`src/rtl/mult_pkg.sv`:
```
// Shared types and defaults for the iterative shift-and-add multiplier.
package mult_pkg;

    typedef enum logic [1:0] {IDLE, RUN, DONE} mult_state_t;

    localparam int unsigned MULT_N_DEFAULT = 4;

endpackage

```
`src/rtl/mult_step.sv`:
```
// One shift-and-add iteration: conditionally add mcand into the accumulator's upper half,
// then shift the whole accumulator right by one.
module mult_step #(
    parameter int unsigned N = 4
) (
    input  logic [2*N-1:0] i_acc,
    input  logic [N-1:0]   i_mcand,
    output logic [2*N-1:0] o_acc_next
);

    logic [N:0]   w_carry;
    logic [N-1:0] w_sum;
    logic [N-1:0] w_addend;

    assign w_carry[0] = 1'b0;
    assign w_addend   = i_acc[0] ? i_mcand : '0;

    for (genvar gi = 0; gi < N; gi++) begin : g_fa
        assign w_sum[gi]     = i_acc[N+gi] ^ w_addend[gi] ^ w_carry[gi];
        assign w_carry[gi+1] = (i_acc[N+gi] & w_addend[gi])
                             | (i_acc[N+gi] & w_carry[gi])
                             | (w_addend[gi] & w_carry[gi]);
    end

    // Carry-out becomes the new MSB; the consumed multiplier bit drops off the bottom.
    assign o_acc_next = {w_carry[N], w_sum, i_acc[N-1:1]};

endmodule

```
`src/rtl/seq_mult.sv`:
```
// Iterative unsigned multiplier: N-bit operands in on a start strobe, 2N-bit product out
// N cycles later with a one-cycle done pulse.
module seq_mult
    import mult_pkg::*;
#(
    parameter int unsigned N = MULT_N_DEFAULT
) (
    input  logic           i_clk,
    input  logic           i_reset,
    input  logic           i_start,
    input  logic [N-1:0]   i_a,
    input  logic [N-1:0]   i_b,
    output logic           o_busy,
    output logic           o_done,
    output logic [2*N-1:0] o_product
);

    localparam int unsigned CntW = $clog2(N);

    mult_state_t     r_state;
    logic [2*N-1:0]  r_acc;
    logic [N-1:0]    r_mcand;
    logic [CntW-1:0] r_cnt;
    logic [2*N-1:0]  r_product;
    logic            r_busy;
    logic            r_done;
    logic [2*N-1:0]  w_acc_next;

    mult_step #(
        .N (N)
    ) u_step (
        .i_acc      (r_acc),
        .i_mcand    (r_mcand),
        .o_acc_next (w_acc_next)
    );

    always_ff @(posedge i_clk or posedge i_reset) begin
        if (i_reset) begin
            r_state   <= IDLE;
            r_acc     <= '0;
            r_mcand   <= '0;
            r_cnt     <= '0;
            r_product <= '0;
            r_busy    <= 1'b0;
            r_done    <= 1'b0;
        end else begin
            unique case (r_state)
                IDLE: begin
                    r_done <= 1'b0;
                    if (i_start) begin
                        r_mcand <= i_a;
                        r_acc   <= {{N{1'b0}}, i_b};
                        r_cnt   <= '0;
                        r_busy  <= 1'b1;
                        r_state <= RUN;
                    end
                end
                RUN: begin
                    r_acc <= w_acc_next;
                    r_cnt <= r_cnt + CntW'(1);
                    if (r_cnt == CntW'(N - 1)) begin
                        r_product <= w_acc_next;
                        r_done    <= 1'b1;
                        r_state   <= DONE;
                    end
                end
                DONE: begin
                    r_done  <= 1'b0;
                    r_busy  <= 1'b0;
                    r_state <= IDLE;
                end
                default: begin
                    r_done  <= 1'b0;
                    r_busy  <= 1'b0;
                    r_state <= IDLE;
                end
            endcase
        end
    end

    assign o_busy    = r_busy;
    assign o_done    = r_done;
    assign o_product = r_product;

endmodule

```
`config.mk`:
```
export PLATFORM = ihp-sg13g2
export DESIGN_NAME = seq_mult
export DESIGN_NICKNAME = d
export VERILOG_FILES = /design/src/rtl/mult_pkg.sv /design/src/rtl/mult_step.sv /design/src/rtl/seq_mult.sv
export SDC_FILE = /design/constraint.sdc
export NUM_CORES = 1
export LEC_CHECK = 0
export BUFFER_PORTS_ARGS = -buffer_cell sg13g2_buf_2
export CAP_MARGIN = 20
export CORE_AREA = 18 18 98 101
export CTS_CLUSTER_SIZE = 7
export DETAILED_ROUTE_END_ITERATION = 8
export DIE_AREA = 0 0 116 119
export PLACE_DENSITY = 0.6
export SLEW_MARGIN = 20
export SYNTH_ARGS = -nofsm -noshare
export SYNTH_HDL_FRONTEND = slang
export SYNTH_SLANG_ARGS = --single-unit
```
`constraint.sdc`:
```
create_clock -name i_clk -period 2 [get_ports i_clk]
set_input_delay 0.1 -clock i_clk [delete_from_list [all_inputs] [get_ports i_clk]]
set_output_delay 0.1 -clock i_clk [all_outputs]
set_load 0.02 [all_outputs]
```
After elaboration in Yosys (flattened, before gate mapping) --
Index checks and enable logic that the tools add are counted.
Word-level totals: bits of input ports 11, flip-flop bits (word level) 26, logic and storage cells 55
Operators by class: equal/unequal tests 4, reductions and logical operators 7, $add $sub $neg 1, bitwise operators 24, mux-type cells 12
Operator list (count):
- $pmux 8 s2 | 1
- $and 1x1->1 | 10
- $reduce_and 2->1 | 5
- $mux 8 | 1
- $pmux 2 s2 | 2
- $xor 1x1->1 | 7
- $mux 2 | 3
- $or 1x1->1 | 6
- $mux 4 | 1
- $ne 2x2->1 const B | 2
- $mux 1 | 3
- $add 2x1->2 const B | 1
- $eq 2x1->1 const B | 1
- $eq 2x2->1 const B | 1
- $logic_not 2->1 | 1
- $pmux 1 s2 | 1
- $reduce_bool 2->1 | 1
- $not 1->1 | 1

Depth between registers and ports, before layout --
Gate-level depths: netlist of run 1.
depth in word-level cells 12, mapped depth 6, depth with buffers taken out 5

Cells and area by module --
Synthesis of run 1 repeated with hierarchy kept, for this count alone.
Unflattened totals: cells, all modules 121, area, all modules 2284.0 um^2
By module, submodules not included:
- seq_mult | times used 1, area each 2004.6 um^2, cells each 92
- mult_step | times used 1, area each 279.4 um^2, cells each 29

Worst setup path after synthesis of run 1 --
No wires, ideal clock.
path kind reg2reg, from register r_acc[4], to register r_acc[5], arrival time 0.781 ns, setup slack 1.090 ns, cell stages (with the launch flop) 6, path buffers 0, library setup time 0.129 ns, cells stage by stage dfrbpq_1 a21oi_1 a22oi_1 nand3_1 xor2_1 o21ai_1
Between the ends: longest elaborated chain between the ends 6
Ends and longest elaborated chain:
- from (decl) | line seq_mult.sv:21 | logic [2*N-1:0] r_acc;
- from (signal assigned) | line seq_mult.sv:52 | r_acc <= {{N{1'b0}}, i_b};
- from (signal assigned) | line seq_mult.sv:59 | r_acc <= w_acc_next;
- $and 1x1->1 (*) | line mult_step.sv:20 | assign w_carry[gi+1] = (i_acc[N+gi] & w_addend[gi])
- $and 1x1->1 | line mult_step.sv:21 | | (i_acc[N+gi] & w_carry[gi])
- $or 1x1->1 | line mult_step.sv:21
- $or 1x1->1 (*) | line mult_step.sv:22 | | (w_addend[gi] & w_carry[gi]);
- $xor 1x1->1 (*) | line mult_step.sv:19 | assign w_sum[gi] = i_acc[N+gi] ^ w_addend[gi] ^ w_carry[gi];
- $pmux 8 s2 (*) | line seq_mult.sv:47 | unique case (r_state)
Every way passes the cells marked *; elsewhere a longest branch is shown, timed or not. A chain may end at the register's enable or synchronous reset.

Worst setup path in the final report of run 1 --
from register r_state[1], to register r_product[2], in the netlist o_product[2]
Between the ends: longest elaborated chain between the ends 2
Ends and longest elaborated chain:
- from (decl) | line seq_mult.sv:20 | mult_state_t r_state;
- from (signal assigned) | line seq_mult.sv:39 | r_state <= IDLE;
- from (signal assigned) | line seq_mult.sv:55 | r_state <= RUN;
- from (signal assigned) | line seq_mult.sv:64 | r_state <= DONE;
- $eq 2x1->1 | line seq_mult.sv:47
- $reduce_and 2->1 (no line)
- to (signal assigned) | line seq_mult.sv:62 | r_product <= w_acc_next;
- to (decl) | line seq_mult.sv:24 | logic [2*N-1:0] r_product;
Every way passes these cells.

==> reports/metrics.csv, run 1 <==
metric,value,unit
outcome,"finished, final reports clean",
grt_pass1_vias,1090,
relSlewSlack,89.0,%
drt_wl_total,4220,um
synth-seq-cells,26,
yosys_most_used_dff,dfrbpq_1,
yosysWarnings,1,
dpl_cell_area,2640,um2
dp_hpwl,3300,um
row_count,21,
min_path_type,in -> reg,
netlist_top_cells_count,"dfrbpq_1, nand2_1, mux2_1",
gp_congestion,0.471,
cts_tree,done,
yosysTopAreaCell,dfrbpq_1,
yosysMostFrequentCell,dfrbpq_1,
worstMarginPinSlew,0.276,ns
cts.sinks,26,
io_buffers,20,
cap_violations,0,
dieArea,13800,um2
ios,21,
antenna_cells,0,
finalSetupTns,0,ns
drc,0,
required,2.08,ns
crit_fanout,8,
postCtsSetupBuffers,0,
cp-start-kind,flop,
core_area,6330,um2
hold_buffers,0,
critPathKind,reg -> reg,
syn_area,2450,um2
syn-instance-count,142,
fp.dieH,119,um
vias,1063,
drv_fanout,0,
power.density,759,nW/um2
timing.final.crit_share,61.7,%
cts_resized,0,
clkSlewWorstSetupHoldPaths,0.06,ns
period_needed,1.23,ns
synth_area_per_cell,17.3,um2
layout.nets,182,
fill_cells,394,
ir_drop,0.00472,V
die_w,116,um
synthesis.nets,153,
rsz0062_at_grt,no,
synth_compound_area_share,11.3,%
yosysSeqAreaShare,52.0,%
cts-root-buf,buf_4,
drt-pass1-iter-count,4,
clk_latency,0.20,ns
drt_iter0_markers,57,
end_kind,flop,
synth_comb_area_leader,simple AND/OR/NAND/NOR gates,
p_leak,236,nW
final.setup_skew,0.0110,ns
clockBufferDepth,2,
gr-usage-all-layers,4.50,%
grt_start_max_net_pins,9,
fmax,0.811,GHz
yosys.cell_types.count,26,
slew_violations,0,
synthXorXnorAreaFrac,2.96,%
taps,0,
area_growth,11.1,%
grt_overflow,0,
design_area,2720,um2
wire_per_inst,24.7,um
cts_max_level,2,
layout-drive-gt1-share,15.2,%
cts_buffers,5,
antenna_found_initial,0,
finalSetupViolCount,0,
crit_arrival,1.31,ns
synthSimpleGateAreaFrac,19.8,%
yosys.area.top_type_share,52.0,%
grt_pass1_wl,6980,um
start_util,38.8,%
ant_nets,0,
synth_area_leaders,"dfrbpq_1, mux2_1, o21ai_1",
viasPerCell,6.22,
hold_viol_final,0,
synth_mux_area_share,10.4,%
## stage by stage
step | hold WS [ns] | setup WS [ns] | utilization [%] | instances | total power (W)
after floorplan | 0.196 | 1.09 | - | 142 | 0.00166
after global placement | 0.259 | 0.838 | 41.7 | 164 | 0.00186
after detailed placement | 0.265 | 0.796 | 41.7 | 164 | 0.00187
after CTS | 0.0509 | 0.784 | 43.1 | 171 | 0.00208
after global routing | 0.0623 | 0.667 | 43.1 | 171 | 0.00220
final | 0.0541 | 0.767 | 43.1 | 171 | 0.00207
## per-layer routing
layer	wire, um	vias up	GRT usage [%]
Metal1	-	568	-
Metal2	2330	470	12.0
Metal3	1790	25	6.79
Metal4	102	0	0
Metal5	0	-	0
## cell usage in the layout, fill, tap and decap left out
cell type	netlist	routed
and4_1	2	2
a21o_1	3	3
buf_2	4	20
nor2b_1	2	2
xor2_1	2	2
or3_1	1	1
a21oi_1	7	7
or2_1	3	3
mux2_1	14	14
and2_1	4	4
dfrbpq_1	26	26
nand2_1	15	15
o21ai_1	13	13
nand2b_1	5	5
a22oi_1	4	4
nand3b_1	1	1
buf_1	2	8
inv_1	7	9
nand3_1	6	6
a221oi_1	1	1
nor2b_2	1	1
nor3_1	1	1
buf_4	0	5
and3_1	1	1
nand4_1	1	1
nor2_1	13	13
xnor2_1	3	3
## area by class of cell
type	count	area (um2)	area share (%)
Multi-Input combinational cell	103	1090	40.0
Clock inverter	2	10.9	0.400
Clock buffer	5	72.6	2.66
Timing Repair Buffer	28	240	8.79
Sequential cell	26	1270	46.8
Inverter	7	38.1	1.40
## path summary, 6_finish.rpt
check | cells past startpoint | startpoint | slack (ns) | to
worst max register to register | 4 | r_state[1] | 0.77 | o_product[2]
max in group asynchronous | 3 | i_reset | 1.45 | r_cnt[0]
worst min-delay path | 3 | i_a[2] | 0.05 | r_mcand[2]
worst max-delay path | 4 | r_state[1] | 0.77 | o_product[2]
worst min register to register | 2 | o_busy | 0.30 | o_busy
min in group asynchronous | 2 | i_reset | 0.25 | r_acc[6]
## report_power, final
part	total, W	switching, W	internal, W
Sequential	0.00115	0.000130	0.00102
Clock	0.000209	0.000113	0.0000956
Combinational	0.000704	0.000374	0.000330
Total	0.00207	0.000617	0.00145
## critical path, cell delays in order, from the launching register on
cell	delay [ns]
dfrbpq_1	0.21
nand2b_1	0.21
nor2_1	0.28
buf_1	0.22
mux2_1	0.19
## cells by family after synthesis
family,count (synthesis)
DFF,26
AOI/OAI and AO/OA,28
and+or+nand+nor,56
muxes,14
buffers and inverters,13
xor gates and xnor gates,5
## sequential cells by signal, summed over array words and instances, names as in the netlist
name / count
o_product: 8
r_acc: 8
r_mcand: 4
r_cnt: 2
r_state: 2
o_busy: 1
o_done: 1
No activity file was read; power rests on OpenSTA's default activity.
==> run 2: changes to the inputs <==
- ABC_AREA: unset -> 1
- CORE_AREA: 18 18 98 101 -> 18 18 93 96
- DIE_AREA: 0 0 116 119 -> 0 0 111 114
- PLACE_DENSITY: 0.6 -> 0.63
- clock period: 2 -> 1.1 ns (I/O delays scaled with it)
==> reports/metrics.csv, run 2 <==
metric,value,unit,change
gp_congestion,0.454,,-3.7%
syn-instance-count,119,,-16%
grt_pass1_wl,5380,um,-23%
cap_violations,0,,unchanged
ios,21,,unchanged
layout.nets,163,,-10%
path_depth,10,,+6
antenna_cells,0,,unchanged
hold_buffers,0,,unchanged
vias,858,,-19%
cts_buffers,5,,unchanged
drt_iter0_markers,42,,-26%
power.density,1430,nW/um2,+88%
period_needed,1.00,ns,-0.231 ns
path_common_cell,nand2_2,,
dp_hpwl,2600,um,-21%
cts_max_level,2,,unchanged
cts.sinks,26,,unchanged
core_area,5620,um2,-11%
drt_wl_total,3230,um,-23%
clk_latency,0.19,ns,about the same
hold_viol_final,0,,unchanged
synth_area_per_cell,18.1,um2,+4.7%
cts_tree,done,,
finalSetupTns,0,ns,unchanged
drt-pass1-iter-count,4,,unchanged
crit_arrival,1.08,ns,-0.23 ns
gr-usage-all-layers,4.02,%,-0.48 points
mostFrequentLayoutCells,"dfrbpq_1, nand2_1, buf_2",,
clockBufferDepth,2,,unchanged
layout-drive-gt1-share,25.0,%,+9.8 points
metal2_usage,10.9,%,-1.1 points
grt_pass1_vias,882,,-19%
outcome,"finished, final reports clean",,
fmax,0.998,GHz,+23%
cp-start-kind,flop,,
dpl_cell_area,2370,um2,-10%
mostFrequentLayoutCell,dfrbpq_1,,
yosysMostFrequentCell,dfrbpq_1,,
taps,0,,unchanged
timing.final.crit_share,91.1,%,+29 points
area_growth,14.3,%,
grt_overflow,0,,unchanged
required,1.18,ns,-0.90 ns
critPathTopFamily,simple AND/OR/NAND/NOR gates,,
top_usage_layer,Metal2,,
slew_violations,0,,unchanged
synth-seq-cells,26,,unchanged
row_count,20,,-4.8%
wire_per_inst,21.3,um,-14%
die_w,111,um,-4.3%
ir_drop,0.00761,V,+61%
crit_chain,nand2_2 > nor2b_1 > nand2_1 > nand3_1 > nand3_1 > nand2_1 > nand2_1 > nand2_2 > nand2_2 > nand2_2,,
yosys.cell_types.count,17,,-35%
io_buffers,20,,unchanged
final.setup_skew,0.00316,ns,-0.00786 ns
fp.dieH,114,um,-4.2%
start_util,38.2,%,-0.53 points
drc,0,,unchanged
use_metal3,5.91,%,-0.87 points
critPathKind,reg -> reg,,
crit_fanout,8,,unchanged
min_path_cells,2,,-1
cts-root-buf,buf_4,,
grt_start_max_net_pins,9,,unchanged
cpPeakStageDelay,0.24,ns,-0.04 ns
syn_area,2150,um2,-12%
design_area,2460,um2,-9.7%
path_buf_inv,0,,-1
netlist_top_cells_count,"dfrbpq_1, nand2_1, inv_1",,
grt.metal4_usage,0,%,unchanged
yosys_most_used_dff,dfrbpq_1,,
worstMarginPinSlew,0.218,ns,-0.0581 ns
clkSlewWorstSetupHoldPaths,0.05,ns,about the same
viasPerCell,5.64,,-9.2%
end_kind,flop,,
dieArea,12700,um2,-8.3%
r2r_cells,10,,+6
drv_fanout,0,,unchanged
antenna_found_initial,0,,unchanged
min_path_type,in -> reg,,
finalSetupViolCount,0,,unchanged
yosys.area.top_type_share,59.2,%,+7.3 points
synthesis.nets,130,,-15%
slowest_stage,dfrbpq_2,,
yosysSeqAreaShare,59.2,%,+7.3 points
ant_nets,0,,unchanged
synth_area_leaders,"dfrbpq_1, nand2_1, mux2_1",,
yosysTopAreaCell,dfrbpq_1,,
relSlewSlack,91.3,%,+2.3 points
p_leak,209,nW,-11%
yosysWarnings,1,,unchanged
run 2: cell types whose count changed in the layout (fill, tap and decap cells not counted), sizes merged, moves of 5 or more:
cell / delta
nand2b: -5
nand2: +12
mux2: -8
nor2: -8
inv: +9
run 2: layout make-up:
| type | count | area, um2 |
|---|---|---|
| Fill cell | 347 | 3170 |
| Sequential cell | 26 | 1280 |
| Multi-Input combinational cell | 76 | 769 |
| Timing Repair Buffer | 27 | 232 |
| Inverter | 16 | 98.0 |
| Clock buffer | 5 | 72.6 |
| Clock inverter | 2 | 10.9 |
run 2: worst paths after layout:
kind	end	slack [ns]	startpoint
worst max-delay path	o_product[6]	0.1	r_acc[0]
worst min register to register	o_product[1]	0.29	o_product[1]
worst max register to register	o_product[6]	0.1	r_acc[0]
min in group asynchronous	r_mcand[3]	0.13	i_reset
max in group asynchronous	o_product[4]	0.68	i_reset
worst min-delay path	r_mcand[0]	0.05	i_a[0]
run 2: kinds of logic (layout without fill, tap and decap cells):
group	count (synthesis)	after routing	synth area share [%]
multiplexers	6	6	5.06
AO/OA/AOI/OAI	20	20	9.87
AND/OR/NAND/NOR	47	47	18.8
XOR/XNOR	3	3	2.03
flip-flops	26	26	59.2
buffers and inverters	17	50	4.98
run 2: metal layers:
layer / vias to the layer above / wire (um) / part of all wire, %
Metal4: 0 / 3 / 0.093
Metal1: 484 / - / -
Metal5: - / 0 / 0
Metal2: 372 / 1870 / 58
Metal3: 2 / 1360 / 42
run 2: power breakdown:
part / total (W) / switching [W] / internal, W
Sequential: 0.00203 / 0.000162 / 0.00187
Combinational: 0.00111 / 0.000642 / 0.000471
Clock: 0.000360 / 0.000187 / 0.000173
run 2: repair_timing:
action | in CTS | in global routing
hold endpoints to repair | 0 | 0
setup buffers | 0 | 1
resized for setup | 0 | 1
setup endpoints to repair | 0 | 4
run 2: per-stage QoR:
step / std cells / hold WS, ns / utilization [%] / setup WS (ns) / power, W
after global routing: 152 / 0.0371 / 43.7 / -0.0101 / 0.00375
after CTS: 151 / 0.0402 / 43.5 / 0.0270 / 0.00354
after floorplan: 119 / 0.184 / - / 0.180 / 0.00284
after detailed placement: 144 / 0.245 / 42.1 / 0.0447 / 0.00318
after global placement: 144 / 0.244 / 42.1 / 0.0509 / 0.00316
final: 152 / 0.0457 / 43.7 / 0.0977 / 0.00351
==> run 3: changes to the inputs <==
- PLACE_DENSITY: 0.63 -> 0.61
- clock period: 1.1 -> 1.2 ns (I/O delays scaled with it)
==> reports/metrics.csv, run 3 (same netlist as run 2, synthesis figures left out) <==
metric,value,unit,change
outcome,"finished, final reports clean",,
cts_tree,done,,
hold_buffers,0,,unchanged
start_util,38.2,%,unchanged
ff2ff_setup_slack,0.16,ns,+0.06 ns
drt_wl_total,3510,um,+8.4%
hold_path_startpoint,i_a[0],,
core_area,5620,um2,unchanged
p_leak,210,nW,+0.12%
die_w,111,um,unchanged
timing.final.crit_share,86.7,%,-4.4 points
drc,0,,unchanged
top_usage_layer,Metal2,,
slew_violations,0,,unchanged
grt_start_max_net_pins,9,,unchanged
layout-drive-gt1-share,26.1,%,+1.1 points
cp-start-kind,flop,,
mostFrequentLayoutCells,"dfrbpq_1, buf_2, nand2_1",,
viasPerCell,5.78,,+2.5%
end_kind,flop,,
cts-root-buf,buf_4,,
area_growth,14.9,%,
min_path_cells,2,,unchanged
dieArea,12700,um2,unchanged
crit_chain,nand3_1 > nand2_1 > nand3_1 > nand3_1 > nand3_1 > nand2_2 > nand2_2 > nand2_2,,
power,0.00325,W,-7.3%
fmax,0.961,GHz,-3.6%
cts.sinks,26,,unchanged
vias,885,,+3.1%
cts_resized,0,,unchanged
wire_per_inst,22.9,um,+7.7%
crit_arrival,1.12,ns,+0.04 ns
taps,0,,unchanged
critPathKind,reg -> reg,,
min_to,r_mcand[0],,
mostFrequentLayoutCell,dfrbpq_1,,
drt-pass1-iter-count,4,,unchanged
antenna_found_initial,0,,unchanged
io_buffers,20,,unchanged
cts_max_level,2,,unchanged
r2r-end,o_product[6],,
power.density,1320,nW/um2,-7.7%
use_metal3,6.85,%,+0.94 points
rsz0062_at_grt,no,,
clkSlewWorstSetupHoldPaths,0.05,ns,about the same
fp.dieH,114,um,unchanged
layout.nets,164,,+0.61%
gp_congestion,0.478,,+5.3%
cpPeakStageDelay,0.24,ns,about the same
gr-usage-all-layers,4.27,%,+0.25 points
dp_hpwl,2750,um,+6.0%
row_count,20,,unchanged
grt_pass1_vias,913,,+3.5%
grt_pass1_wl,5550,um,+3.2%
cts_buffers,5,,unchanged
crit_fanout,8,,unchanged
clk_latency,0.20,ns,about the same
final.setup_skew,0.00423,ns,+0.00107 ns
slowest_stage,dfrbpq_2,,
hold_viol_final,0,,unchanged
clockBufferDepth,2,,unchanged
grt.metal4_usage,0,%,unchanged
grt_overflow,0,,unchanged
required,1.28,ns,+0.10 ns
postCtsSetupBuffers,0,,unchanged
min_path_type,in -> reg,,
relSlewSlack,91.3,%,about the same
reg2reg_from,r_acc[0],,
ios,21,,unchanged
path_common_cell,nand3_1,,
ir_drop,0.00852,V,+12%
drt_iter0_markers,54,,+29%
finalSetupTns,0,ns,unchanged
worstMarginPinSlew,0.217,ns,-0.00115 ns
ant_nets,0,,unchanged
cap_violations,0,,unchanged
drv_fanout,0,,unchanged
finalSetupViolCount,0,,unchanged
antenna_cells,0,,unchanged
r2r_cells,8,,-2
period_needed,1.04,ns,+0.0378 ns
metal2_usage,10.8,%,-0.12 points
## run 3: metrics by stage
step / hold WS, ns / utilization (%) / instances / cell area (um2) / setup WS (ns)
final: 0.0490 / 43.9 / 153 / 2470 / 0.160
after global routing: 0.0328 / 43.9 / 153 / 2470 / 0.0521
after CTS: 0.0436 / 43.9 / 153 / 2470 / 0.0858
after detailed placement: 0.250 / 42.4 / 146 / 2380 / 0.107
after global placement: 0.251 / 42.4 / 146 / 2380 / 0.153
after floorplan: 0.189 / - / 119 / 2150 / 0.280
## run 3: worst max path at each step
stage / from / endpoint / slack, ns / cells past startpoint
5_1_grt: r_state[1] / r_cnt[1] / 0.05 / 7
4_1_cts: r_acc[0] / o_product[6] / 0.09 / 8
6_report: r_acc[0] / o_product[6] / 0.16 / 8
2_1_floorplan: r_acc[0] / o_product[6] / 0.28 / 8
3_3_place_gp: r_acc[0] / o_product[6] / 0.15 / 8
3_5_place_dp: r_acc[0] / r_acc[6] / 0.11 / 8
## run 3: layer usage
layer,vias to the layer above,routed length [um]
Metal1,487,-
Metal5,-,0
Metal4,0,77
Metal2,386,1790
Metal3,12,1630
## run 3: power breakdown
group / switching (W) / internal [W]
sequential: 0.000148 / 0.00171
combinational: 0.000618 / 0.000434
clock: 0.000179 / 0.000159
## run 3: critical path: cells and delay by family, from the launching register on
family           cells  cell delay [ns]
flip-flops           1             0.24
AND/OR/NAND/NOR      8             0.68
## run 3: layout make-up
class	instances	area (um2)
clock buffer	5	72.6
clock inverter	2	10.9
fill	340	3160
inverter	16	98.0
multi-input combinational	76	769
sequential	26	1280
timing repair buffer	28	243
